--- config.mk ---
export PLATFORM = asap7
export DESIGN_NAME = axis_expand_flat
export DESIGN_NICKNAME = d
export VERILOG_FILES = /design/src/rtl/axis_pkg.sv /design/src/rtl/axis_expand_if.sv /design/src/rtl/axis_skid_buffer.sv /design/src/rtl/axis_expand.sv /design/src/flat_wrapper.sv
export SDC_FILE = /design/constraint.sdc
export NUM_CORES = 1
export LEC_CHECK = 0
export BUFFER_PORTS_ARGS = -buffer_cell BUFx4_ASAP7_75t_R
export CAP_MARGIN = 40
export CELL_PAD_IN_SITES_DETAIL_PLACEMENT = 2
export CELL_PAD_IN_SITES_GLOBAL_PLACEMENT = 2
export CORE_ASPECT_RATIO = 1.1
export CORE_UTILIZATION = 30
export CORNER = WC
export CTS_CLUSTER_DIAMETER = 10
export DETAILED_ROUTE_END_ITERATION = 7
export GPL_TIMING_DRIVEN = 1
export HOLD_SLACK_MARGIN = 3.0
export PLACE_DENSITY = 0.79
export SETUP_SLACK_MARGIN = 5.0
export SLEW_MARGIN = 20
export SYNTH_ARGS = -nofsm -noshare
export SYNTH_HDL_FRONTEND = slang
export SYNTH_SLANG_ARGS = --single-unit
--- constraint.sdc ---
# times in ps, capacitances in fF
create_clock -name clk -period 495 [get_ports clk]
set_clock_uncertainty 20 [all_clocks]
set_input_delay 24.75 -clock clk [delete_from_list [all_inputs] [get_ports clk]]
set_output_delay 24.75 -clock clk [all_outputs]
set_load 2 [all_outputs]
--- src/rtl/axis_pkg.sv ---
// Shared AXIS helpers: beat struct and left-justification shift rule,
// common to the ADC expander and the DAC narrowing scaler.
package axis_pkg;

  localparam int AXIS_W = 32;

  typedef struct packed {
    logic [AXIS_W-1:0] tdata;
    logic              tlast;
  } axis_beat_t;

  // Positive result: the input field widens into the output field by this many bits.
  function automatic int expand_shift(input int il, input int ir, input int ol, input int or_lsb);
    return (ol - or_lsb) - (il - ir);
  endfunction

endpackage

--- src/rtl/axis_expand_if.sv ---
// AXI-Stream bundle with master/slave views.
interface axis_expand_if #(
  parameter int W = 32
) ();
  logic [W-1:0] tdata;
  logic         tvalid;
  logic         tready;
  logic         tlast;

  modport master (output tdata, output tvalid, output tlast, input  tready);
  modport slave  (input  tdata, input  tvalid, input  tlast, output tready);
endinterface

--- src/rtl/axis_skid_buffer.sv ---
// Registered-ready pipeline stage: one output register plus one skid entry,
// full throughput, no combinational path from out_ready to in_ready.
module axis_skid_buffer #(
  parameter int WIDTH = 33
) (
  input  logic             clk,
  input  logic             rst,
  input  logic [WIDTH-1:0] in_data,
  input  logic             in_valid,
  output logic             in_ready,
  output logic [WIDTH-1:0] out_data,
  output logic             out_valid,
  input  logic             out_ready
);

  logic [WIDTH-1:0] out_data_q, out_data_d;
  logic [WIDTH-1:0] skid_data_q, skid_data_d;
  logic             out_valid_q, out_valid_d;
  logic             skid_valid_q, skid_valid_d;
  logic             ready_q, ready_d;
  logic             in_fire;
  logic             out_open;

  always_comb begin
    in_fire      = in_valid && ready_q;
    out_open     = !out_valid_q || out_ready;
    out_data_d   = out_data_q;
    out_valid_d  = out_valid_q;
    skid_data_d  = skid_data_q;
    skid_valid_d = skid_valid_q;

    if (out_open) begin
      // ready_q is low whenever the skid is occupied, so skid and input never compete
      if (skid_valid_q) begin
        out_data_d   = skid_data_q;
        out_valid_d  = 1'b1;
        skid_valid_d = 1'b0;
      end else if (in_fire) begin
        out_data_d  = in_data;
        out_valid_d = 1'b1;
      end else begin
        out_valid_d = 1'b0;
      end
    end else if (in_fire) begin
      skid_data_d  = in_data;
      skid_valid_d = 1'b1;
    end

    ready_d = !skid_valid_d;
  end

  always_ff @(posedge clk) begin
    if (!rst) begin
      out_data_q   <= '0;
      out_valid_q  <= 1'b0;
      skid_data_q  <= '0;
      skid_valid_q <= 1'b0;
      ready_q      <= 1'b0;
    end else begin
      out_data_q   <= out_data_d;
      out_valid_q  <= out_valid_d;
      skid_data_q  <= skid_data_d;
      skid_valid_q <= skid_valid_d;
      ready_q      <= ready_d;
    end
  end

  assign in_ready  = ready_q;
  assign out_data  = out_data_q;
  assign out_valid = out_valid_q;

endmodule

--- src/rtl/axis_expand.sv ---
// Left-justifies a narrow ADC field into a wide processing word, with optional
// offset-binary conversion, sign extension and tlast framing.
module axis_expand
  import axis_pkg::*;
#(
  parameter int AXIS_TDATA_WIDTH = 32,
  parameter int IL               = 13,
  parameter int IR               = 0,
  parameter int OL               = 31,
  parameter int OR               = 0,
  parameter int SIGNED           = 1,
  parameter int OFFSET_BINARY    = 0,
  parameter int FRAME_LEN        = 0
) (
  input  logic           clk,
  input  logic           rst,
  axis_expand_if.slave   s_axis_adc,
  axis_expand_if.master  m_axis_exp
);

  localparam int SHIFT = expand_shift(IL, IR, OL, OR);
  localparam int IW    = IL - IR + 1;
  localparam int OW    = OL - OR + 1;
  localparam int CNT_W = (FRAME_LEN > 1) ? $clog2(FRAME_LEN) : 1;

  if (SHIFT < 0) begin : g_bad_shift
    $error("axis_expand: output field narrower than input field");
  end
  if (IL >= AXIS_TDATA_WIDTH || OL >= AXIS_TDATA_WIDTH) begin : g_bad_range
    $error("axis_expand: field MSB outside tdata");
  end
  if (AXIS_TDATA_WIDTH != AXIS_W) begin : g_bad_width
    $error("axis_expand: tdata width must match the shared beat struct");
  end

  logic [IW-1:0]               x;
  logic [OW-1:0]               field;
  logic [AXIS_TDATA_WIDTH-1:0] word;
  logic [CNT_W-1:0]            cnt_q, cnt_d;
  logic                        last_beat;
  logic                        in_fire;
  logic                        s_ready;
  axis_beat_t                  in_beat, out_beat;
  logic                        unused_in;

  assign unused_in = ^{s_axis_adc.tdata, s_axis_adc.tlast};

  always_comb begin
    x = s_axis_adc.tdata[IL:IR];
    if (OFFSET_BINARY != 0) x[IW-1] = ~x[IW-1];
    field = OW'(x) << SHIFT;
    word  = '0;
    for (int i = OL + 1; i < AXIS_TDATA_WIDTH; i++) word[i] = (SIGNED != 0) && x[IW-1];
    word[OL:OR] = field;
  end

  // Beats leave in acceptance order with none dropped, so the index assigned at
  // accept is the output beat index; tlast then rides through the skid with its data.
  always_comb begin
    in_fire   = s_axis_adc.tvalid && s_ready;
    last_beat = 1'b0;
    cnt_d     = cnt_q;
    if (FRAME_LEN > 0) begin
      last_beat = (32'(cnt_q) == FRAME_LEN - 1);
      if (in_fire) cnt_d = last_beat ? '0 : cnt_q + 1'b1;
    end
  end

  always_ff @(posedge clk) begin
    if (!rst) cnt_q <= '0;
    else      cnt_q <= cnt_d;
  end

  always_comb begin
    in_beat.tdata = word;
    in_beat.tlast = last_beat;
  end

  axis_skid_buffer #(
    .WIDTH($bits(axis_beat_t))
  ) u_skid (
    .clk      (clk),
    .rst      (rst),
    .in_data  (in_beat),
    .in_valid (s_axis_adc.tvalid),
    .in_ready (s_ready),
    .out_data (out_beat),
    .out_valid(m_axis_exp.tvalid),
    .out_ready(m_axis_exp.tready)
  );

  assign s_axis_adc.tready = s_ready;
  assign m_axis_exp.tdata  = out_beat.tdata;
  assign m_axis_exp.tlast  = out_beat.tlast;

endmodule
--- src/flat_wrapper.sv ---
// flat-port wrapper written by rule: the top's interface ports become plain ports
module axis_expand_flat import axis_pkg::*;
#(
  parameter int AXIS_TDATA_WIDTH = 32,
  parameter int IL               = 13,
  parameter int IR               = 0,
  parameter int OL               = 31,
  parameter int OR               = 0,
  parameter int SIGNED           = 1,
  parameter int OFFSET_BINARY    = 0,
  parameter int FRAME_LEN        = 0
)
  (clk, rst, s_axis_adc_tdata, s_axis_adc_tvalid, s_axis_adc_tlast, s_axis_adc_tready, m_axis_exp_tdata, m_axis_exp_tvalid, m_axis_exp_tlast, m_axis_exp_tready);
  axis_expand_if s_axis_adc_i ();
  axis_expand_if m_axis_exp_i ();
  input  logic clk;
  input  logic rst;
  input wire logic [$bits(s_axis_adc_i.tdata)-1:0] s_axis_adc_tdata;
  input wire logic [$bits(s_axis_adc_i.tvalid)-1:0] s_axis_adc_tvalid;
  input wire logic [$bits(s_axis_adc_i.tlast)-1:0] s_axis_adc_tlast;
  output wire logic [$bits(s_axis_adc_i.tready)-1:0] s_axis_adc_tready;
  output wire logic [$bits(m_axis_exp_i.tdata)-1:0] m_axis_exp_tdata;
  output wire logic [$bits(m_axis_exp_i.tvalid)-1:0] m_axis_exp_tvalid;
  output wire logic [$bits(m_axis_exp_i.tlast)-1:0] m_axis_exp_tlast;
  input wire logic [$bits(m_axis_exp_i.tready)-1:0] m_axis_exp_tready;
  assign s_axis_adc_i.tdata = s_axis_adc_tdata;
  assign s_axis_adc_i.tvalid = s_axis_adc_tvalid;
  assign s_axis_adc_i.tlast = s_axis_adc_tlast;
  assign s_axis_adc_tready = s_axis_adc_i.tready;
  assign m_axis_exp_tdata = m_axis_exp_i.tdata;
  assign m_axis_exp_tvalid = m_axis_exp_i.tvalid;
  assign m_axis_exp_tlast = m_axis_exp_i.tlast;
  assign m_axis_exp_i.tready = m_axis_exp_tready;
  axis_expand #(.AXIS_TDATA_WIDTH(AXIS_TDATA_WIDTH), .IL(IL), .IR(IR), .OL(OL), .OR(OR), .SIGNED(SIGNED), .OFFSET_BINARY(OFFSET_BINARY), .FRAME_LEN(FRAME_LEN)) u_core (.clk(clk), .rst(rst), .s_axis_adc(s_axis_adc_i), .m_axis_exp(m_axis_exp_i));
endmodule
# After elaboration in Yosys (flattened, before gate mapping)
# Index checks and enable logic that the tools add are counted.
[totals]
register_bits = 50
input_bits = 37
out_inout_bits = 35
word_cells = 19
[op_classes]
muxes = 6
n_bitwise = 1
reduce_logical = 7
[op_table]
columns = ["op", "count"]
rows = [
  ["$mux 33", 2],
  ["$mux 1", 4],
  ["$reduce_and 2->1", 2],
  ["$logic_not 1->1", 2],
  ["$reduce_bool 2->1", 1],
  ["$logic_and 1x1->1", 1],
  ["$logic_or 1x1->1", 1],
  ["$not 1->1", 1],
]

# Depth between registers and ports, before layout
# Gate-level depths: netlist of run 1.
[logic_depth]
ltp_word = 4
ltp_mapped = 7
mapped_depth_nobuf = 4

# Modules after synthesis
# A second synthesis of run 1 with hierarchy kept.
[hier_totals]
hier_cells = 413
area_unflattened_um2 = 50.549
[modules_own_cells]
columns = ["module", "instances", "cells_per_inst", "area_each_um2", "seq_area_each_um2"]
rows = [
  ["axis_skid_buffer", 1, 412, 50.505, 20.120],
  ["axis_expand", 1, 1, 0.044, 0.000],
]

# Worst setup path before layout of run 1
# No wires, ideal clock.
[synth_path]
path_kind = "register -> register"
start = "register u_core.u_skid.out_valid_q (netlist: u_core.u_skid.out_valid)"
end = "register u_core.u_skid.skid_data_q[20]"
setup_ps = 26.9
arrival_ps = 338.2
t_required_ps = 448.1
slack_ps = 110.0
path_stages_with_launch = 8
n_path_buf = 3
period_less_slack_ps = 385.0
path_cell_list = "DFFHQNx1 -> OR2x6 -> OR3x1 -> BUFx6f -> BUFx12f -> NAND2x1 -> OA211x2 -> BUFx6f"
[synth_between]
elab_chain_len = 4
[synth_lines]
columns = ["item", "line", "text"]
rows = [
  ["start, declared", "axis_skid_buffer.sv:18", "logic out_valid_q, out_valid_d;"],
  ["start signal, assigned", "axis_skid_buffer.sv:61", "out_valid_q <= out_valid_d;"],
  ["$logic_not 1->1", "axis_skid_buffer.sv:26", "out_open = !out_valid_q || out_ready;"],
  ["$logic_or 1x1->1", "axis_skid_buffer.sv:26", ""],
  ["$not 1->1 (no source line)", "--", ""],
  ["$reduce_and 2->1 (no source line)", "--", ""],
  ["end signal, assigned", "axis_skid_buffer.sv:62", "skid_data_q <= skid_data_d;"],
  ["end, declared", "axis_skid_buffer.sv:17", "logic [WIDTH-1:0] skid_data_q, skid_data_d;"],
]
# No other way between the ends.
# A chain may end at the register's enable or synchronous reset.

# Worst setup path in the final report of run 1
[layout_path]
start = "register u_core.u_skid.skid_valid_q"
end = "register u_core.u_skid.out_data_q[20] (netlist: u_core.u_skid.out_data[20])"
[layout_between]
elab_chain_len = 2
elab_cells_between_ends = 3
classes_between = "1 x mux; 2 x reduce/logical"
[layout_lines]
columns = ["item", "line", "text"]
rows = [
  ["start, declared", "axis_skid_buffer.sv:19", "logic skid_valid_q, skid_valid_d;"],
  ["start signal, assigned", "axis_skid_buffer.sv:63", "skid_valid_q <= skid_valid_d;"],
  ["$reduce_bool 2->1 (no source line)", "--", ""],
  ["$reduce_and 2->1 (no source line)", "--", ""],
  ["end signal, assigned", "axis_skid_buffer.sv:60", "out_data_q <= out_data_d;"],
  ["end, declared", "axis_skid_buffer.sv:16", "logic [WIDTH-1:0] out_data_q, out_data_d;"],
]
# Parallel ways exist; a longest one is shown, timed or not.

==> qor.csv, run 1 <==
stage,metric,value,unit
die,# rows,34,
placed_design,gpl congestion,0.501,
route,Via density,5.17,
clocking,Longest Clk Path Bufs,2,
worst_setup_path,crit-path max FO,18,
synthesis,Mapped Avg Cell Area,0.123,sq um
pwr,internal power of the cells,0.0901,mW
route,WL per Instance,1.45,um
die,Die Ht,11.5,um
final_layout,final instance area,28.4,sq um
synthesis,Synth warnings,1,
worst_setup_path,worst setup path endpoint,u_core.u_skid.out_data[20],
timing,Final Cycle Share,0.862,
clocking,total CTS buffers,5,
timing,relative slew slack,0.366,
clocking,Root Driver,BUFx2,
grt,global-route wire length before repair,744,um
final_layout,Final nets,271,
placed_design,placed cell areas,26.2,sq um
pwr,Seq pwr share,0.510,
clocking,CTS H-Tree Depth,2,
synthesis,Synth top cells by count,"DFFHQNx1, BUFx2, AO21x1, INVx1",
route,DRT antenna net count,0,
synthesis,sequential element share of the synthesized area,0.365,
route,Iter 0 DRT Violations,58,
final_layout,Fillers,496,
worst_setup_path,Crit. End Element,flip-flop,
worst_setup_path,end of the worst register-to-register path,u_core.u_skid.out_data[20],
synthesis,asr flop ratio synth,0,
grt,grt ovf,0,
synthesis,dominant cells by area after synthesis,"DFFHQNx1, AO21x1, BUFx6f",
final_layout,area of the multi-input gates,10.0,sq um
die,Ports,72,
run_status,outcome,"finished, final reports clean",
synthesis,Post-Syn Area,24.8,sq um
grt,largest net degree at the start of global routing,45,
clocking,Setup Buffers After CTS,0,
timing,Fin Hold WS,10.7,ps
synthesis,share of Yosys cell area claimed by the top area cell type,0.365,
clocking,CTS sink count,31,
synthesis,Yosys reg bits,31,
pwr,Leak Pwr,368,nW
timing,post-layout min period,427,ps
timing,slew at the pin closest to its max-slew limit,203,ps
synthesis,most frequent cell after synthesis,DFFHQNx1,
pwr,peak supply drop,799,uV
pwr,Pwr Density,4280,nW/um^2
die,core area,78.8,sq um
die,Initial Util,0.314,
die,Die X,10.7,um
clocking,CTS tree,done,
flow_run,Max Cap Viol,0,
route,final wirelength,439,um
timing,"Slew Viols, Final",0,
pwr,Sw Share,0.257,
timing,final worst slack,68.5,ps
synthesis,synth unique cells,19,
worst_setup_path,crit path DAT,462,ps
final_layout,share of layout cells above drive strength 1,0.400,
worst_setup_path,R2R setup slack,68,ps
final_layout,register area,9.05,sq um
pwr,Clock power frac,0.318,
pwr,Comb power frac,0.172,
die,die area,123,sq um
synthesis,Most used DFF post-synth,DFFHQNx1,
worst_setup_path,critical path startpoint category,flip-flop,
placed_design,DP Worst Slack,33.2,ps
route,router iterations before antenna repair,2,
synthesis,largest area contributor in the netlist,DFFHQNx1,
timing,Setup TNS Final,0,ps
clocking,Skew-Pair Late Insertion Delay,77,ps
clocking,clk slew on worst S/H paths,49,ps
route,via count,1568,
timing,RSZ-0062 raised after global routing,false,
worst_setup_path,FF-to-FF Start,u_core.u_skid.skid_valid_q,
pwr,Switch Pwr,0.0312,mW
worst_setup_path,Worst R2R Path Depth,3,
hold_path,HP Class,input pin to flip-flop,
worst_setup_path,Setup CP Type,flip-flop to flip-flop,
worst_setup_path,worst path required time,531,ps
timing,# setup viols final,0,
synthesis,Syn Inst Count,202,
grt,number of global-route vias before repair,1719,
worst_setup_path,Critical Path Source,u_core.u_skid.skid_valid_q,
timing,"Hold Vio Cnt, Final",0,
grt,GR Util All Layers,0.0461,
route,# DRC,0,
final_layout,P&R area growth vs syn,14.8,%
final_layout,Antenna diodes,0,
placed_design,Buffers on Ports,33,
placed_design,Post-DP HPWL,322,um
timing,Max Fclk,2.34,GHz
## repair_timing
item | 4_1_cts | 5_1_grt
endpoints found under the setup margin | 0 | 1
hold buffers | 18 | 1
endpoints found under the hold margin | 17 | 1
resized for setup | 0 | 1
## per-layer routing
| layer | vias up | track usage | wire length, um |
|---|---|---|---|
| M2 | 796 | 0.0994 | 190 |
| M6 | 0 | 0 | 0 |
| M7 | - | 0 | 0 |
| M4 | 29 | 0.0218 | 38 |
| M5 | 0 | 0.0228 | 23 |
| M1 | 673 | - | - |
| M3 | 70 | 0.0838 | 186 |
## cells in the final DEF (no fill, tap or decap), drive strengths merged
master	instances
BUF	61
AND3	1
AO21	28
OAI21	1
NAND2	15
OA21	1
INV	19
NOR2	15
OR2	1
OA211	15
OR3	1
DFFHQN	31
AND4	13
AND2	13
TIELO	19
AOI21	1
## layout make-up
type	count	share of cell area
inverter	18	0.0277
timing repair buffer	54	0.175
tap	68	0.0697
tie	19	0.0292
sequential	31	0.318
clock inverter	1	0.00256
multi-input combinational	105	0.353
clock buffer	7	0.0241
## per-stage QoR
step                      instances  utilization  total power [mW]
final                           303        0.361             0.122
after global placement          276        0.333            0.0833
after floorplan                 220            -            0.0803
after global routing            303        0.361             0.126
after detailed placement        276        0.333            0.0835
after CTS                       302        0.359             0.123
## cells by family (layout without fill, tap and decap cells)
kind of cell | after synthesis | in the layout | synth area share
compound gates | 46 | 46 | 0.183
flops | 31 | 31 | 0.365
buf+inv | 65 | 80 | 0.230
simple gates | 59 | 59 | 0.220
other cells | 1 | 19 | 0.00177
## power by group through the flow
stage / Sequential (mW) / Combinational (mW) / Clock, mW
global placement: 0.0645 / 0.0187 / 0
floorplan: 0.0644 / 0.0159 / 0
finish: 0.0621 / 0.0209 / 0.0387
CTS: 0.0621 / 0.0209 / 0.0395
global route: 0.0622 / 0.0223 / 0.0417
detailed placement: 0.0646 / 0.0189 / 0
## worst min path at each step
stage / startpoint / to / slack, ps / cells past startpoint
after global routing: s_axis_adc_tdata[8] / u_core.u_skid.skid_data_q[27] / 4 / 3
after CTS: s_axis_adc_tdata[7] / u_core.u_skid.skid_data_q[26] / 6 / 3
final: s_axis_adc_tdata[3] / u_core.u_skid.skid_data_q[22] / 11 / 3
after global placement: m_axis_exp_tready / u_core.u_skid.skid_valid_q / 67 / 3
after floorplan: m_axis_exp_tready / u_core.u_skid.in_ready / 23 / 2
after detailed placement: m_axis_exp_tready / u_core.u_skid.skid_valid_q / 68 / 3
## flip-flops by register name (all words and copies together), names as in the netlist
name / flops
u_core.u_skid.skid_data_q: 14
u_core.u_skid.out_data: 14
u_core.u_skid.in_ready: 1
u_core.u_skid.skid_valid_q: 1
u_core.u_skid.out_valid: 1
## critical path, stage by stage (launching register included)
cell and delay, ps:
DFFHQNx2 142, OAI21x1 103, NAND2x2 81, OA211x2 60
(Power assumes the default switching activity.)
==> run 2, diff against run 1 <==
--- a/config.mk
+++ b/config.mk
@@ -12,6 +12,7 @@
 export CORE_ASPECT_RATIO = 1.1
 export CORE_UTILIZATION = 30
 export CORNER = WC
+export CTS_BUF_LIST = BUFx4_ASAP7_75t_R BUFx8_ASAP7_75t_R BUFx16f_ASAP7_75t_R
 export CTS_CLUSTER_DIAMETER = 10
 export DETAILED_ROUTE_END_ITERATION = 7
 export GPL_TIMING_DRIVEN = 1
==> qor.csv, run 2 (synthesis gave the netlist of run 1 again) <==
stage,metric,value,unit
die,core area,78.8,sq um
worst_setup_path,Crit. End Element,flip-flop,
final_layout,Antenna diodes,0,
final_layout,P&R area growth vs syn,14.3,%
timing,"Hold Vio Cnt, Final",0,
worst_setup_path,FF-to-FF Start,u_core.u_skid.skid_valid_q,
route,Via density,5.17,
clocking,clk slew on worst S/H paths,32,ps
route,final wirelength,436,um
final_layout,"most common cell after layout, fill and taps aside",BUFx4,
pwr,Clock power frac,0.331,
pwr,Comb power frac,0.165,
final_layout,most frequent cells in the layout,"BUFx4, DFFHQNx1, AO21x1",
route,# DRC,0,
hold_path,HP Class,input pin to flip-flop,
placed_design,Buffers on Ports,33,
worst_setup_path,crit path DAT,494,ps
worst_setup_path,CP top delay family,compound AO/OA/AOI/OAI gates,
grt,global-route wire length before repair,743,um
worst_setup_path,"critical path, cell by cell","OAI21x1, NAND2x1, OA211x2",
run_status,outcome,"finished, final reports clean",
clocking,post-cts resize count,0,
worst_setup_path,Setup CP Type,flip-flop to flip-flop,
worst_setup_path,crit-path max FO,18,
grt,largest net degree at the start of global routing,45,
pwr,Pwr Density,4380,nW/um^2
timing,relative slew slack,0.417,
pwr,Switch Pwr,0.0311,mW
timing,"Slew Viols, Final",0,
timing,Final Cycle Share,0.921,
final_layout,Fillers,496,
timing,slew at the pin closest to its max-slew limit,187,ps
worst_setup_path,end of the worst register-to-register path,u_core.u_skid.out_data[20],
clocking,total CTS buffers,5,
die,Die X,10.7,um
die,Die Ht,11.5,um
timing,# setup viols final,0,
worst_setup_path,worst path required time,533,ps
worst_setup_path,Critical Path Max Stage Delay,136,ps
placed_design,gpl congestion,0.501,
final_layout,fin cells,301,
worst_setup_path,critical path startpoint category,flip-flop,
final_layout,area of the multi-input gates,9.97,sq um
hold_path,Hold EP,u_core.u_skid.out_valid,
timing,Setup TNS Final,0,ps
hold_path,worst hold path depth,2,
grt,number of global-route vias before repair,1729,
clocking,CTS Hold Bufs,17,
final_layout,share of layout cells above drive strength 1,0.391,
route,router iterations before antenna repair,3,
die,# rows,34,
flow_run,Max Cap Viol,0,
timing,Fin Hold WS,9.87,ps
worst_setup_path,CP bufs+invs,0,
timing,Max Fclk,2.19,GHz
placed_design,Post-DP HPWL,322,um
clocking,Root Driver,BUFx4,
clocking,CTS tree,done,
clocking,CTS H-Tree Depth,2,
die,Ports,72,
timing,RSZ-0062 raised after global routing,false,
pwr,Sw Share,0.251,
clocking,Skew-Pair Late Insertion Delay,79,ps
die,Initial Util,0.314,
final_layout,Final nets,269,
worst_setup_path,Worst R2R Path Depth,3,
clocking,CTS sink count,31,
route,WL per Instance,1.45,um
pwr,peak supply drop,992,uV
placed_design,placed insts,276,
grt,GR Util All Layers,0.0463,
pwr,internal power of the cells,0.0925,mW
pwr,Seq pwr share,0.503,
route,DRT antenna net count,0,
grt,grt ovf,0,
clocking,Setup Buffers After CTS,0,
route,Iter 0 DRT Violations,38,
final_layout,register area,9.05,sq um
timing,post-layout min period,456,ps
hold_path,hold wc startpoint,rst,
worst_setup_path,R2R setup slack,39,ps
route,via count,1556,
pwr,Leak Pwr,368,nW
worst_setup_path,Slowest cell on crit path,DFFHQNx2,
clocking,Longest Clk Path Bufs,2,
die,die area,123,sq um
[run 2: worst max path at each step]
stage / start / end / slack (ps) / cells after the start
3_3_place_gp: u_core.u_skid.skid_valid_q / u_core.u_skid.out_data[20] / 36 / 3
4_1_cts: u_core.u_skid.skid_valid_q / u_core.u_skid.out_data[20] / 33 / 3
5_1_grt: u_core.u_skid.skid_valid_q / u_core.u_skid.out_data[20] / 7 / 3
2_1_floorplan: u_core.u_skid.out_valid / u_core.u_skid.skid_data_q[20] / 110 / 7
6_report: u_core.u_skid.skid_valid_q / u_core.u_skid.out_data[20] / 39 / 3
3_5_place_dp: u_core.u_skid.skid_valid_q / u_core.u_skid.out_data[20] / 33 / 3
[run 2: metrics by stage]
step	total power, mW	cell area (sq um)	util	setup WS (ps)
after CTS	0.125	28.3	0.359	33.1
final	0.124	28.3	0.359	39.1
after detailed placement	0.0835	26.2	0.333	33.2
after global placement	0.0833	26.2	0.333	36.2
after global routing	0.128	28.3	0.359	7.34
after floorplan	0.0803	25.5	-	110
[run 2: area by class of cell]
cell class                      count  area share
Clock inverter                      2     0.00464
Timing Repair Buffer               52       0.171
Sequential cell                    31       0.320
Multi-Input combinational cell    105       0.353
Tie cell                           19      0.0294
Inverter                           18      0.0278
Clock buffer                        6      0.0242
Tap cell                           68      0.0701
[run 2: per-layer routing]
layer / up-vias / track usage / wire length (um)
M1: 669 / - / -
M2: 797 / 0.0973 / 187
M3: 63 / 0.0850 / 187
M4: 27 / 0.0207 / 35
M5: 0 / 0.0258 / 26
M6: 0 / 0 / 0
M7: - / 0 / 0
[run 2: power groups by stage]
stage          combinational (mW)  clock [mW]  sequential [mW]
3_3_place_gp               0.0187           0           0.0645
6_report                   0.0205      0.0411           0.0624
4_1_cts                    0.0207      0.0420           0.0624
3_5_place_dp               0.0189           0           0.0646
5_1_grt                    0.0218      0.0441           0.0624
2_1_floorplan              0.0159           0           0.0644
==> run 3, diff against run 2 <==
--- a/config.mk
+++ b/config.mk
@@ -10,16 +10,15 @@
 export CELL_PAD_IN_SITES_DETAIL_PLACEMENT = 2
 export CELL_PAD_IN_SITES_GLOBAL_PLACEMENT = 2
 export CORE_ASPECT_RATIO = 1.1
-export CORE_UTILIZATION = 30
+export CORE_UTILIZATION = 31
 export CORNER = WC
-export CTS_BUF_LIST = BUFx4_ASAP7_75t_R BUFx8_ASAP7_75t_R BUFx16f_ASAP7_75t_R
+export CTS_BUF_LIST = BUFx4_ASAP7_75t_R
 export CTS_CLUSTER_DIAMETER = 10
 export DETAILED_ROUTE_END_ITERATION = 7
 export GPL_TIMING_DRIVEN = 1
 export HOLD_SLACK_MARGIN = 3.0
-export PLACE_DENSITY = 0.79
+export PLACE_DENSITY = 0.81
 export SETUP_SLACK_MARGIN = 5.0
-export SLEW_MARGIN = 20
 export SYNTH_ARGS = -nofsm -noshare
 export SYNTH_HDL_FRONTEND = slang
 export SYNTH_SLANG_ARGS = --single-unit
==> qor.csv, run 3 (synthesis gave the netlist of run 1 again) <==
stage,metric,value,unit
pwr,Pwr Density,4300,nW/um^2
route,WL per Instance,1.52,um
die,Die Ht,11.4,um
flow_run,Max Cap Viol,0,
worst_setup_path,crit path DAT,433,ps
clocking,Skew-Pair Late Insertion Delay,77,ps
worst_setup_path,Setup CP Type,flip-flop to flip-flop,
worst_setup_path,critical path startpoint category,flip-flop,
route,via count,1592,
clocking,Longest Clk Path Bufs,2,
worst_setup_path,R2R setup slack,99,ps
final_layout,fin cells,300,
die,Die X,10.5,um
final_layout,Antenna diodes,0,
die,Ports,72,
route,router iterations before antenna repair,3,
timing,# setup viols final,0,
clocking,post-cts resize count,0,
timing,Final Cycle Share,0.800,
clocking,CTS sink count,31,
worst_setup_path,worst path required time,532,ps
final_layout,P&R area growth vs syn,13.3,%
timing,slew at the pin closest to its max-slew limit,186,ps
die,# rows,34,
grt,largest net degree at the start of global routing,45,
final_layout,most frequent cells in the layout,"BUFx4, DFFHQNx1, AO21x1",
placed_design,placed insts,277,
grt,GR Util All Layers,0.0492,
pwr,Leak Pwr,361,nW
placed_design,gpl congestion,0.495,
route,Iter 0 DRT Violations,32,
final_layout,share of layout cells above drive strength 1,0.388,
worst_setup_path,Crit. End Element,flip-flop,
timing,RSZ-0062 raised after global routing,false,
grt,global-route wire length before repair,755,um
placed_design,Post-DP HPWL,325,um
hold_path,HP Class,input pin to flip-flop,
timing,Setup TNS Final,0,ps
placed_design,Buffers on Ports,33,
final_layout,"most common cell after layout, fill and taps aside",BUFx4,
clocking,CTS Hold Bufs,15,
run_status,outcome,"finished, final reports clean",
clocking,clk slew on worst S/H paths,30,ps
timing,"Slew Viols, Final",0,
route,# DRC,0,
timing,Max Fclk,2.52,GHz
clocking,CTS H-Tree Depth,2,
clocking,CTS tree,done,
die,Initial Util,0.318,
final_layout,Fillers,481,
final_layout,Final nets,268,
die,die area,120,sq um
timing,post-layout min period,396,ps
route,DRT antenna net count,0,
timing,relative slew slack,0.419,
clocking,Root Driver,BUFx4,
clocking,Setup Buffers After CTS,0,
grt,number of global-route vias before repair,1707,
grt,grt ovf,0,
worst_setup_path,crit-path max FO,28,
die,core area,77.8,sq um
route,final wirelength,457,um
pwr,peak supply drop,953,uV
route,Via density,5.31,
clocking,total CTS buffers,5,
timing,"Hold Vio Cnt, Final",0,
-- run 3: final cells by class --
cell class / count / area, sq um / share of cell area
Tap cell: 68 / 1.98 / 0.0707
Multi-Input combinational cell: 105 / 9.97 / 0.356
Timing Repair Buffer: 51 / 4.69 / 0.167
Inverter: 18 / 0.787 / 0.0281
Clock buffer: 6 / 0.612 / 0.0218
Tie cell: 19 / 0.831 / 0.0296
Clock inverter: 2 / 0.117 / 0.00416
Sequential cell: 31 / 9.05 / 0.323
-- run 3: final timing paths --
path / from / to / depth (start not counted)
max: u_core.u_skid.out_valid / u_core.u_skid.skid_data_q[21] / 5
min: m_axis_exp_tready / u_core.u_skid.skid_valid_q / 4
max reg2reg: u_core.u_skid.out_valid / u_core.u_skid.skid_data_q[21] / 5
min reg2reg: u_core.u_skid.out_valid / u_core.u_skid.in_ready / 2
-- run 3: routing by layer --
metal / track usage / wire (um)
M2: 0.101 / 187
M3: 0.0907 / 200
M4: 0.0230 / 39
M5: 0.0278 / 30
M6: 0 / 0
M7: 0 / 0
-- run 3: power breakdown --
group          switching, mW  total (mW)  internal (mW)
registers            0.00100      0.0623         0.0612
logic                0.00975      0.0207         0.0107
clock network         0.0197      0.0375         0.0178
total                 0.0304       0.121         0.0897
-- run 3: metrics by stage --
| stage | setup slack [ps] | cell area (sq um) | utilization | hold slack (ps) | total power [mW] |
|---|---|---|---|---|---|
| 2_1_floorplan | 110 | 25.5 | - | 23.1 | 0.0803 |
| 3_3_place_gp | 107 | 26.2 | 0.337 | 67.3 | 0.0835 |
| 3_5_place_dp | 106 | 26.2 | 0.337 | 68.8 | 0.0837 |
| 4_1_cts | 101 | 28.1 | 0.360 | 3.36 | 0.121 |
| 5_1_grt | 87.1 | 28.1 | 0.360 | 6.67 | 0.124 |
| 6_report | 98.8 | 28.1 | 0.360 | 3.22 | 0.121 |
-- run 3: worst max-delay path, stage by stage (launching register included) --
cell	delay, ps
DFFHQNx1	97
OR2x6	62
OR3x1	49
BUFx3	65
NAND2x1	30
OA211x2	43
